==> src/rtl/spike_imem_pkg.sv <==
// Shared definitions for the double-buffered spike input memory:
// register region offsets, region decode enum and buffer sizing.
package spike_imem_pkg;

  localparam logic [31:0] SHADOW_OFF = 32'h0000_0000;
  localparam logic [31:0] ACTIVE_OFF = 32'h0000_0400;
  localparam logic [31:0] STATUS_OFF = 32'h0000_0800;

  typedef enum logic [1:0] {
    REG_SHADOW,
    REG_ACTIVE,
    REG_STATUS,
    REG_NONE
  } region_e;

  function automatic int words_f(input int num_axons);
    return num_axons / 32;
  endfunction

endpackage

==> src/rtl/spike_imem_bank.sv <==
// One core's shadow/active spike buffer pair with its tick counter.
// Shadow takes byte-lane writes; a tick copies shadow into active.
module spike_imem_bank
  import spike_imem_pkg::*;
#(
  parameter int NUM_AXONS     = 256,
  parameter bit CLEAR_ON_TICK = 1'b1,
  localparam int W     = words_f(NUM_AXONS),
  localparam int IDX_W = (W > 1) ? $clog2(W) : 1
) (
  input  logic                 wb_clk_i,
  input  logic                 wb_rst_ni,
  input  logic                 wr_en,
  input  logic [IDX_W-1:0]     wr_idx,
  input  logic [3:0]           wr_sel,
  input  logic [31:0]          wr_data,
  input  logic                 tick,
  output logic [NUM_AXONS-1:0] shadow_q,
  output logic [NUM_AXONS-1:0] active_q,
  output logic [15:0]          tick_cnt
);

  logic [NUM_AXONS-1:0] shadow_nxt;

  // Clear is applied before the write so a write landing on the tick edge survives.
  always_comb begin
    shadow_nxt = shadow_q;
    if (tick && CLEAR_ON_TICK) shadow_nxt = '0;
    if (wr_en) begin
      for (int b = 0; b < 4; b++) begin
        if (wr_sel[b]) shadow_nxt[32*int'(wr_idx) + 8*b +: 8] = wr_data[8*b +: 8];
      end
    end
  end

  always_ff @(posedge wb_clk_i or negedge wb_rst_ni) begin
    if (!wb_rst_ni) begin
      shadow_q <= '0;
      active_q <= '0;
      tick_cnt <= '0;
    end else begin
      shadow_q <= shadow_nxt;
      if (tick) begin
        active_q <= shadow_q;
        tick_cnt <= tick_cnt + 16'd1;
      end
    end
  end

endmodule

==> src/rtl/spike_imem_db.sv <==
// Wishbone slave front end for per-core double-buffered axon spike memory:
// address decode, single-beat ack, registered read mux and bank array.
module spike_imem_db
  import spike_imem_pkg::*;
#(
  parameter int          NUM_CORES     = 2,
  parameter int          NUM_AXONS     = 256,
  parameter logic [31:0] BASE_ADDR     = 32'h8000_0000,
  parameter logic [31:0] CORE_STRIDE   = 32'h0001_0000,
  parameter bit          CLEAR_ON_TICK = 1'b1
) (
  input  logic                           wb_clk_i,
  input  logic                           wb_rst_ni,
  input  logic                           wbs_cyc_i,
  input  logic                           wbs_stb_i,
  input  logic                           wbs_we_i,
  input  logic [3:0]                     wbs_sel_i,
  input  logic [31:0]                    wbs_adr_i,
  input  logic [31:0]                    wbs_dat_i,
  output logic                           wbs_ack_o,
  output logic [31:0]                    wbs_dat_o,
  input  logic [NUM_CORES-1:0]           core_en_i,
  input  logic [NUM_CORES-1:0]           core_tick_i,
  output logic [NUM_CORES*NUM_AXONS-1:0] spike_axon_o
);

  localparam int          W         = words_f(NUM_AXONS);
  localparam int          IDX_W     = (W > 1) ? $clog2(W) : 1;
  localparam int          CORE_W    = (NUM_CORES > 1) ? $clog2(NUM_CORES) : 1;
  localparam logic [31:0] BUF_BYTES = 32'(4 * W);

  logic [31:0]       off;
  logic [31:0]       core_num;
  logic [31:0]       reg_off;
  logic              hit;
  logic [CORE_W-1:0] core_sel;
  region_e           region;
  logic [IDX_W-1:0]  word_idx;
  logic              accept;
  logic [31:0]       rd_data;

  logic [NUM_CORES-1:0][NUM_AXONS-1:0] shadow_all;
  logic [NUM_CORES-1:0][NUM_AXONS-1:0] active_all;
  logic [NUM_CORES-1:0][15:0]          tick_all;

  assign off      = wbs_adr_i - BASE_ADDR;
  assign core_num = off / CORE_STRIDE;
  assign reg_off  = off % CORE_STRIDE;
  assign hit      = core_num < 32'(NUM_CORES);
  assign core_sel = CORE_W'(core_num);

  always_comb begin
    region   = REG_NONE;
    word_idx = '0;
    if (hit) begin
      if (reg_off < SHADOW_OFF + BUF_BYTES) begin
        region   = REG_SHADOW;
        word_idx = IDX_W'((reg_off - SHADOW_OFF) >> 2);
      end else if (reg_off >= ACTIVE_OFF && reg_off < ACTIVE_OFF + BUF_BYTES) begin
        region   = REG_ACTIVE;
        word_idx = IDX_W'((reg_off - ACTIVE_OFF) >> 2);
      end else if (reg_off[31:2] == STATUS_OFF[31:2]) begin
        region = REG_STATUS;
      end
    end
  end

  // Classic single-beat handshake: a held strobe is accepted on alternate cycles.
  assign accept = wbs_cyc_i & wbs_stb_i & ~wbs_ack_o;

  for (genvar c = 0; c < NUM_CORES; c++) begin : g_bank
    logic wr_en;
    assign wr_en = accept & wbs_we_i & (region == REG_SHADOW) & core_en_i[c]
                 & (core_sel == CORE_W'(c));

    spike_imem_bank #(
      .NUM_AXONS     (NUM_AXONS),
      .CLEAR_ON_TICK (CLEAR_ON_TICK)
    ) u_bank (
      .wb_clk_i  (wb_clk_i),
      .wb_rst_ni (wb_rst_ni),
      .wr_en     (wr_en),
      .wr_idx    (word_idx),
      .wr_sel    (wbs_sel_i),
      .wr_data   (wbs_dat_i),
      .tick      (core_tick_i[c]),
      .shadow_q  (shadow_all[c]),
      .active_q  (active_all[c]),
      .tick_cnt  (tick_all[c])
    );
  end

  assign spike_axon_o = active_all;

  always_comb begin
    rd_data = '0;
    case (region)
      REG_SHADOW: rd_data = shadow_all[core_sel][32*int'(word_idx) +: 32];
      REG_ACTIVE: rd_data = active_all[core_sel][32*int'(word_idx) +: 32];
      REG_STATUS: rd_data = {16'h0000, tick_all[core_sel]};
      default:    rd_data = '0;
    endcase
  end

  always_ff @(posedge wb_clk_i or negedge wb_rst_ni) begin
    if (!wb_rst_ni) begin
      wbs_ack_o <= 1'b0;
      wbs_dat_o <= '0;
    end else begin
      wbs_ack_o <= accept;
      if (accept && !wbs_we_i) wbs_dat_o <= rd_data;
    end
  end

endmodule

==> config.mk <==
export PLATFORM = ihp-sg13g2
export DESIGN_NAME = spike_imem_db
export DESIGN_NICKNAME = d
export VERILOG_FILES = /design/src/rtl/spike_imem_pkg.sv /design/src/rtl/spike_imem_bank.sv /design/src/rtl/spike_imem_db.sv
export SDC_FILE = /design/constraint.sdc
export NUM_CORES = 2
export LEC_CHECK = 0
export BUFFER_PORTS_ARGS = -buffer_cell sg13g2_buf_2
export CORE_ASPECT_RATIO = 0.5
export CORE_MARGIN = 20
export CORE_UTILIZATION = 50
export CTS_CLUSTER_DIAMETER = 150
export CTS_CLUSTER_SIZE = 5
export DETAILED_ROUTE_END_ITERATION = 8
export HOLD_SLACK_MARGIN = 0.12
export PLACE_DENSITY_LB_ADDON = 0.08
export SLEW_MARGIN = 20
export SYNTH_ARGS = -nofsm -noshare
export SYNTH_HDL_FRONTEND = slang
export SYNTH_HIERARCHICAL = 1
export SYNTH_SLANG_ARGS = --single-unit
==> constraint.sdc <==
create_clock -name wb_clk_i -period 5.63 [get_ports wb_clk_i]
set_input_delay 0.2815 -clock wb_clk_i [delete_from_list [all_inputs] [get_ports wb_clk_i]]
set_output_delay 0.2815 -clock wb_clk_i [all_outputs]
set_load 0.01 [all_outputs]
# Word-level counts from Yosys, hierarchy flattened
# Cells that the tools add are included.
word_totals:
  register_bits: 1089
  input_bits: 77
  output_inout_bits: 545
  word_cells: 91
op_classes:
  addsub: 11
  order_cmp: 5
  eq_ne: 3
  shifts: 10
  n_mux: 40
  bitwise: 10
  reduce_logical: 4
ops:
  columns: ["operator", "count"]
  rows:
  - ["$mux W256", 22]
  - ["$bwmux W256", 8]
  - ["$shift A8 B33 Y256 const A", 4]
  - ["$shiftx A8 B33 Y256", 4]
  - ["$shiftx A256 B9 Y32", 2]
  - ["$pmux W32 S3", 1]
  - ["$neg A32 Y33", 2]
  - ["$neg A8 Y33", 1]
  - ["$neg A9 Y33", 1]
  - ["$add A16 B1 Y16 const B", 2]
  - ["$mux W16", 2]
  - ["$sub A32 B32 Y32 const B", 1]
  - ["$add A8 B5 Y9 const B", 2]
  - ["$ge A16 B11 Y1 const B", 1]
  - ["$lt A16 B11 Y1 const B", 1]
  - ["$lt A16 B2 Y1 const B", 1]
  - ["$lt A16 B6 Y1 const B", 1]
  - ["$eq A14 B10 Y1 const B", 1]
  - ["$add A8 B4 Y9 const B", 1]
  - ["$mux W3", 3]
  - ["$and A1 B1 Y1", 8]
  - ["$mux W2", 3]
  - ["$sub A5 B1 Y5 const B", 1]
  - ["$eq A2 B1 Y1 const B", 1]
  - ["other kinds (7)", 9]

# Depth between registers and ports, before layout
depth:
  ltp_word: 20
  depth_mapped: 16
  mapped_depth_nobuf: 9

# Cells and area by module
# Netlist, hierarchy kept.
modules_own_cells:
  columns: ["mod", "instances", "cells_each", "area_each_um2", "seq_area_each_um2"]
  rows:
  - ["spike_imem_bank (g_bank[0].u_bank)", 1, 1635, 39279.9, 25866.1]
  - ["spike_imem_bank (g_bank[1].u_bank)", 1, 1672, 39156.6, 25866.1]
  - ["spike_imem_db", 1, 1144, 19098.9, 1616.6]

# Worst setup path before layout
# Ideal clock, no wire load.
synth_path:
  path_kind: "input to register"
  start: "input port wbs_adr_i[24]"
  end: "register g_bank[1].u_bank.shadow_q[0]"
  setup_time_ps: 122
  arrival_ps: 2089
  t_required_ps: 5508
  path_slack_ps: 3419
  stages: 12
  n_path_buf: 3
  cell_sequence: "nor4_1 nand4_1 buf_4 nor3_2 nand2_2 buf_2 nor4_1 nor2b_1 nand2_1 nor2_1 buf_2 mux2_1"
synth_via:
  elab_cells_between_ends: 35
  cone_classes: "add/sub (8); order compare (1); shift (8); mux (14); bitwise (3); reduce/logical (1)"
synth_lines:
  columns: ["element", "line_no", "source"]
  rows:
  - ["from (decl)", "spike_imem_db.sv:18", "input logic [31:0] wbs_adr_i,"]
  - ["$sub A32 B32 Y32", "spike_imem_db.sv:46", "assign off = wbs_adr_i - BASE_ADDR;"]
  - ["$lt A16 B2 Y1", "spike_imem_db.sv:49", "assign hit = core_num < 32'(NUM_CORES);"]
  - ["$mux W2", "spike_imem_db.sv:55", "if (hit) begin"]
  - ["$logic_not A2 Y1", "spike_imem_db.sv:73", "assign wr_en = accept & wbs_we_i & (region == REG_SHADOW) & core_en_i[c]"]
  - ["$and A1 B1 Y1 (2 in a row)", "spike_imem_db.sv:73", null]
  - ["$and A1 B1 Y1", "spike_imem_db.sv:74", "& (core_sel == CORE_W'(c));"]
  - ["named net g_bank[1].wr_en", "spike_imem_db.sv:72", "logic wr_en;"]
  - ["$mux W256", "spike_imem_bank.sv:29", "if (wr_en) begin"]
  - ["named net g_bank[1].u_bank.shadow_nxt[0]", "spike_imem_bank.sv:23", "logic [NUM_AXONS-1:0] shadow_nxt;"]
  - ["to (signal assigned)", "spike_imem_bank.sv:42", "shadow_q <= shadow_nxt;"]
  - ["to (decl)", "spike_imem_bank.sv:18", "output logic [NUM_AXONS-1:0] shadow_q,"]
# The timed path passes the listed nets, and every way through them passes these cells. The select of a mux whose other input is x is not followed.
# A chain may end at the register's enable or synchronous reset.

# Worst setup path after layout
layout_path:
  start: "input port wbs_adr_i[15]"
  end: "register g_bank[0].u_bank.shadow_q[87]"
layout_via:
  elab_cells_between_ends: 46
  cone_classes: "add/sub (8); order compare (4); eq/ne (1); shift (8); mux (19); bitwise (4); reduce/logical (2)"
layout_lines:
  columns: ["element", "line_no", "source"]
  rows:
  - ["$sub A32 B32 Y32 (*)", "spike_imem_db.sv:46", null]
  - ["$ge A16 B11 Y1, or another cell as far along", "spike_imem_db.sv:59", "end else if (reg_off >= ACTIVE_OFF && reg_off < ACTIVE_OFF + BUF_BYTES) begin"]
  - ["$logic_and A1 B1 Y1 / $mux W1 (equally long branches)", "spike_imem_db.sv:59, spike_imem_db.sv:62", null]
  - ["$mux W2", "spike_imem_db.sv:59", null]
  - ["$mux W2", "spike_imem_db.sv:56", "if (reg_off < SHADOW_OFF + BUF_BYTES) begin"]
  - ["$mux W2", "spike_imem_db.sv:55", null]
  - ["$logic_not A2 Y1", "spike_imem_db.sv:73", null]
  - ["$and A1 B1 Y1 (2 in a row)", "spike_imem_db.sv:73", null]
  - ["$and A1 B1 Y1 (*)", "spike_imem_db.sv:74", null]
  - ["named net g_bank[0].wr_en", "spike_imem_db.sv:72", null]
  - ["$mux W256 (*)", "spike_imem_bank.sv:29", null]
  - ["named net g_bank[0].u_bank.shadow_nxt[87]", "spike_imem_bank.sv:23", null]
  - ["to (signal assigned)", "spike_imem_bank.sv:42", null]
  - ["to (decl)", "spike_imem_bank.sv:18", null]
# The timed path passes the listed nets; every way through them passes the cells marked *. The select of a mux whose other input is x is not followed.

==> run metrics <==
run status=finished, violations left; failing checks=fanout limit; minimum clock period after layout=4.19 ns; I/O Buffers=619; Synth Register Bits=1089; clock root cell=buf_16; P&R area growth vs syn=19.9%; WP data required=5.94 ns; cell chain of the critical path=buf_2, nor4_2, nand2_1, nor2_1, nand2_2, buf_1, nor4_1, nor2b_1, nand2_1, nor2_1, mux2_1; H-tree depth=5; Layout Cells excl Fill=5625; Ports=622; TritonCTS Buffers=roughly 270; RSZ-0062 raised after global routing=no; Most used DFF post-synth=dfrbpq_1; number of remaining DRC errors=0; first-pass detailed-route iteration total=6; Routed Antenna Nets=0; Commonest cells post-synth=1089 x dfrbpq_1, 813 x mux2_1, 364 x o21ai_1, 353 x nand2_1, 305 x nand2b_1; Cell Area, Synth=0.0975 sq mm; Num Clock Sinks=1089; post-route setup TNS=0 ns; Netlist cell types=36; Total GRT Usage=0.140; Max clock buf depth=4; MaxCap Viol Count=0; Core ar.=~0.19 sq mm; vias per cell=~7; Tap Count=0; # rows=a little over 80; post-DP HPWL=about 210000 um; Die X=between 600 and 700 um; initial antenna violation count=0; Hold WC Path Type=in -> reg; area taken by flip-flops and latches=~0.053 sq mm; CTS tree=done; Placed Instances=5316; worst path bufs/invs=2; Die ar.=0.234 sq mm; Final period util=0.744; Sequential Power Share=0.498; leading area contributor after synthesis=dfrbpq_1; Max Freq=239 MHz; sequential share of the synthesized area=0.547; vias in the first global route=just over 40000; crit path kind=in -> reg; Avg Inst Size Synth=21.9 sq um; die height=approximately 350 um; synthesized instance count=4451; Final GP Congestion=0.538; crit-path leading delay family=simple AND/OR/NAND/NOR gates; Worst Path Max Fanout=8; switching power=3370 uW; Setup Viol. Count Final=0; initial detailed-routing violation count=2239; final hold vios=0; fraction of layout cells with a size suffix above 1=0.168; Comb power frac=0.035; first-pass GRT wire length=368000 um; startpoint types=primary input; slowest cell delay on critical path=between 0.8 and 0.9 ns; grt total ovfl=0; Filler cells=9106; Clk pwr share=0.467; top cell type's share of synthesized area=0.547; total number of vias=just under 40000; slew margin rel.=0.538; Worst Path Arrival=4.50 ns; Worst path slowest cell=nor4_1; Initial Util=0.511; Area contributors post-synth=dfrbpq_1 55%, mux2_1 15%, mux4_1 8.5%, o21ai_1 3.4%, nand2b_1 2.8%; Layout Nets=5697; worst vdd ir=about 4500 uV; count leader, synth=dfrbpq_1; worst-margin pin slew=1.16 ns; Lkg Pwr=about 5.5 uW; Slew Viols, Final=0; Skew-Pair Late Insertion Delay=0.44 ns; routed len/inst=between 40 and 50 um; P_int=18000 uW; Synth warnings=5; final wirelength=263000 um; Mapped Nets=4528; Power per Cell Area=~180 mW/mm^2; largest net degree at the start of global routing=17; max-fanout violation count=1; Sw Share=0.158; clk_skew=~0.018 ns; # diodes=0; crit path capture type=flop; Worst-path clk slew=0.02 ns; Multi-input gate area=between 0.03 and 0.04 sq mm
worst paths after layout:
| path | from | to | slack, ns | cells after the start |
|---|---|---|---|---|
| setup / recovery | wbs_adr_i[15] | g_bank[0].u_bank/shadow_q[87] | 1.44 | 11 |
| hold / removal | core_tick_i[1] | g_bank[1].u_bank/tick_cnt[4] | 0.23 | 4 |
| setup reg to reg | wbs_ack_o | g_bank[0].u_bank/shadow_q[87] | 2.34 | 6 |
| hold reg to reg | g_bank[1].u_bank/tick_cnt[15] | g_bank[1].u_bank/tick_cnt[15] | 0.28 | 1 |
| max in group asynchronous | wb_rst_ni | g_bank[1].u_bank/shadow_q[180] | 3.42 | 8 |
| min in group asynchronous | wb_rst_ni | g_bank[1].u_bank/active_q[33] | 0.61 | 3 |
tightest hold or removal path: stages:
cell	delay (ns)
buf_2	0.12
nand4_1	0.10
nor2_1	0.07
xor2_1	0.05
metrics by stage:
stage,hold slack (ns),area (sq um),utilization,total power [uW],setup slack [ns]
2_1_floorplan,0.259,97500,-,11100,3.42
3_5_place_dp,0.275,104000,0.544,11400,1.11
4_1_cts,0.138,117000,0.612,21300,1.64
3_3_place_gp,0.270,104000,0.544,11400,1.13
6_report,0.225,117000,0.612,21300,1.44
5_1_grt,0.163,117000,0.612,21700,1.33
final cells by class:
type,count,share of cell area
Inverter,127,0.00602
Multi-Input combinational cell,2832,0.338
Sequential cell,1089,0.456
Clock buffer,273,0.106
Clock inverter,1,0.0000466
Timing Repair Buffer,1303,0.0932
layout by cell type, fill, tap and decap left out, drive strengths merged, types with 6 or more instances in the layout:
cell type,synthesis,final
a21oi,89,89
dlygate4sd3,0,35
o21ai,364,364
nor2b,238,238
or4,11,11
xor2,11,11
and2,41,41
dfrbpq,1089,1089
and3,9,9
xnor2,21,21
mux2,813,813
inv,127,128
or3,13,13
nand3b,6,6
nand3,72,72
a221oi,46,46
nor4,24,24
mux4,218,218
nand2,358,358
a22oi,34,34
nand4,12,12
nand2b,305,305
nor2,112,112
nor3,16,16
and4,13,13
buf,403,1541
power groups by stage:
stage / registers (uW) / clock network [uW] / logic, uW
after floorplan: 10700 / 0 / 440
after global placement: 10700 / 0 / 713
after detailed placement: 10700 / 0 / 721
after CTS: 10600 / 9960 / 739
after global routing: 10600 / 10300 / 785
final: 10600 / 9960 / 742
per-layer routing:
layer   track usage  wire length, um  vias to the layer above
Metal1            -                -                    19099
Metal4      0.00228             8050                       29
Metal3        0.240           124000                     1011
Metal2        0.325           131000                    19157
Metal5     0.000998              623                        -
cells by family (layout without fill, tap and decap cells):
kind of cell / Yosys count / after routing / share of synthesized area
DFF: 1089 / 1089 / 0.547
and+or+nand+nor: 1233 / 1233 / 0.111
buffers and inverters: 530 / 1704 / 0.0473
AOI/OAI and AO/OA: 536 / 536 / 0.0532
xor gates and xnor gates: 32 / 32 / 0.00476
muxes: 1031 / 1031 / 0.236
what timing repair did:
item                      4_1_cts  5_1_grt
setup buffers                   0        0
gates resized for setup         0        0
hold endpoints to repair      257        0
hold buffers                   35        0
sequential cells by signal, indices dropped and copies added, names as in the netlist:
| signal | cells |
|---|---|
| wbs_ack_o | 1 |
| g_bank.u_bank/shadow_q | 512 |
| g_bank.u_bank/active_q | 512 |
| g_bank.u_bank/tick_cnt | 32 |
| wbs_dat_o | 32 |
Power figures use the tool's default switching activity.
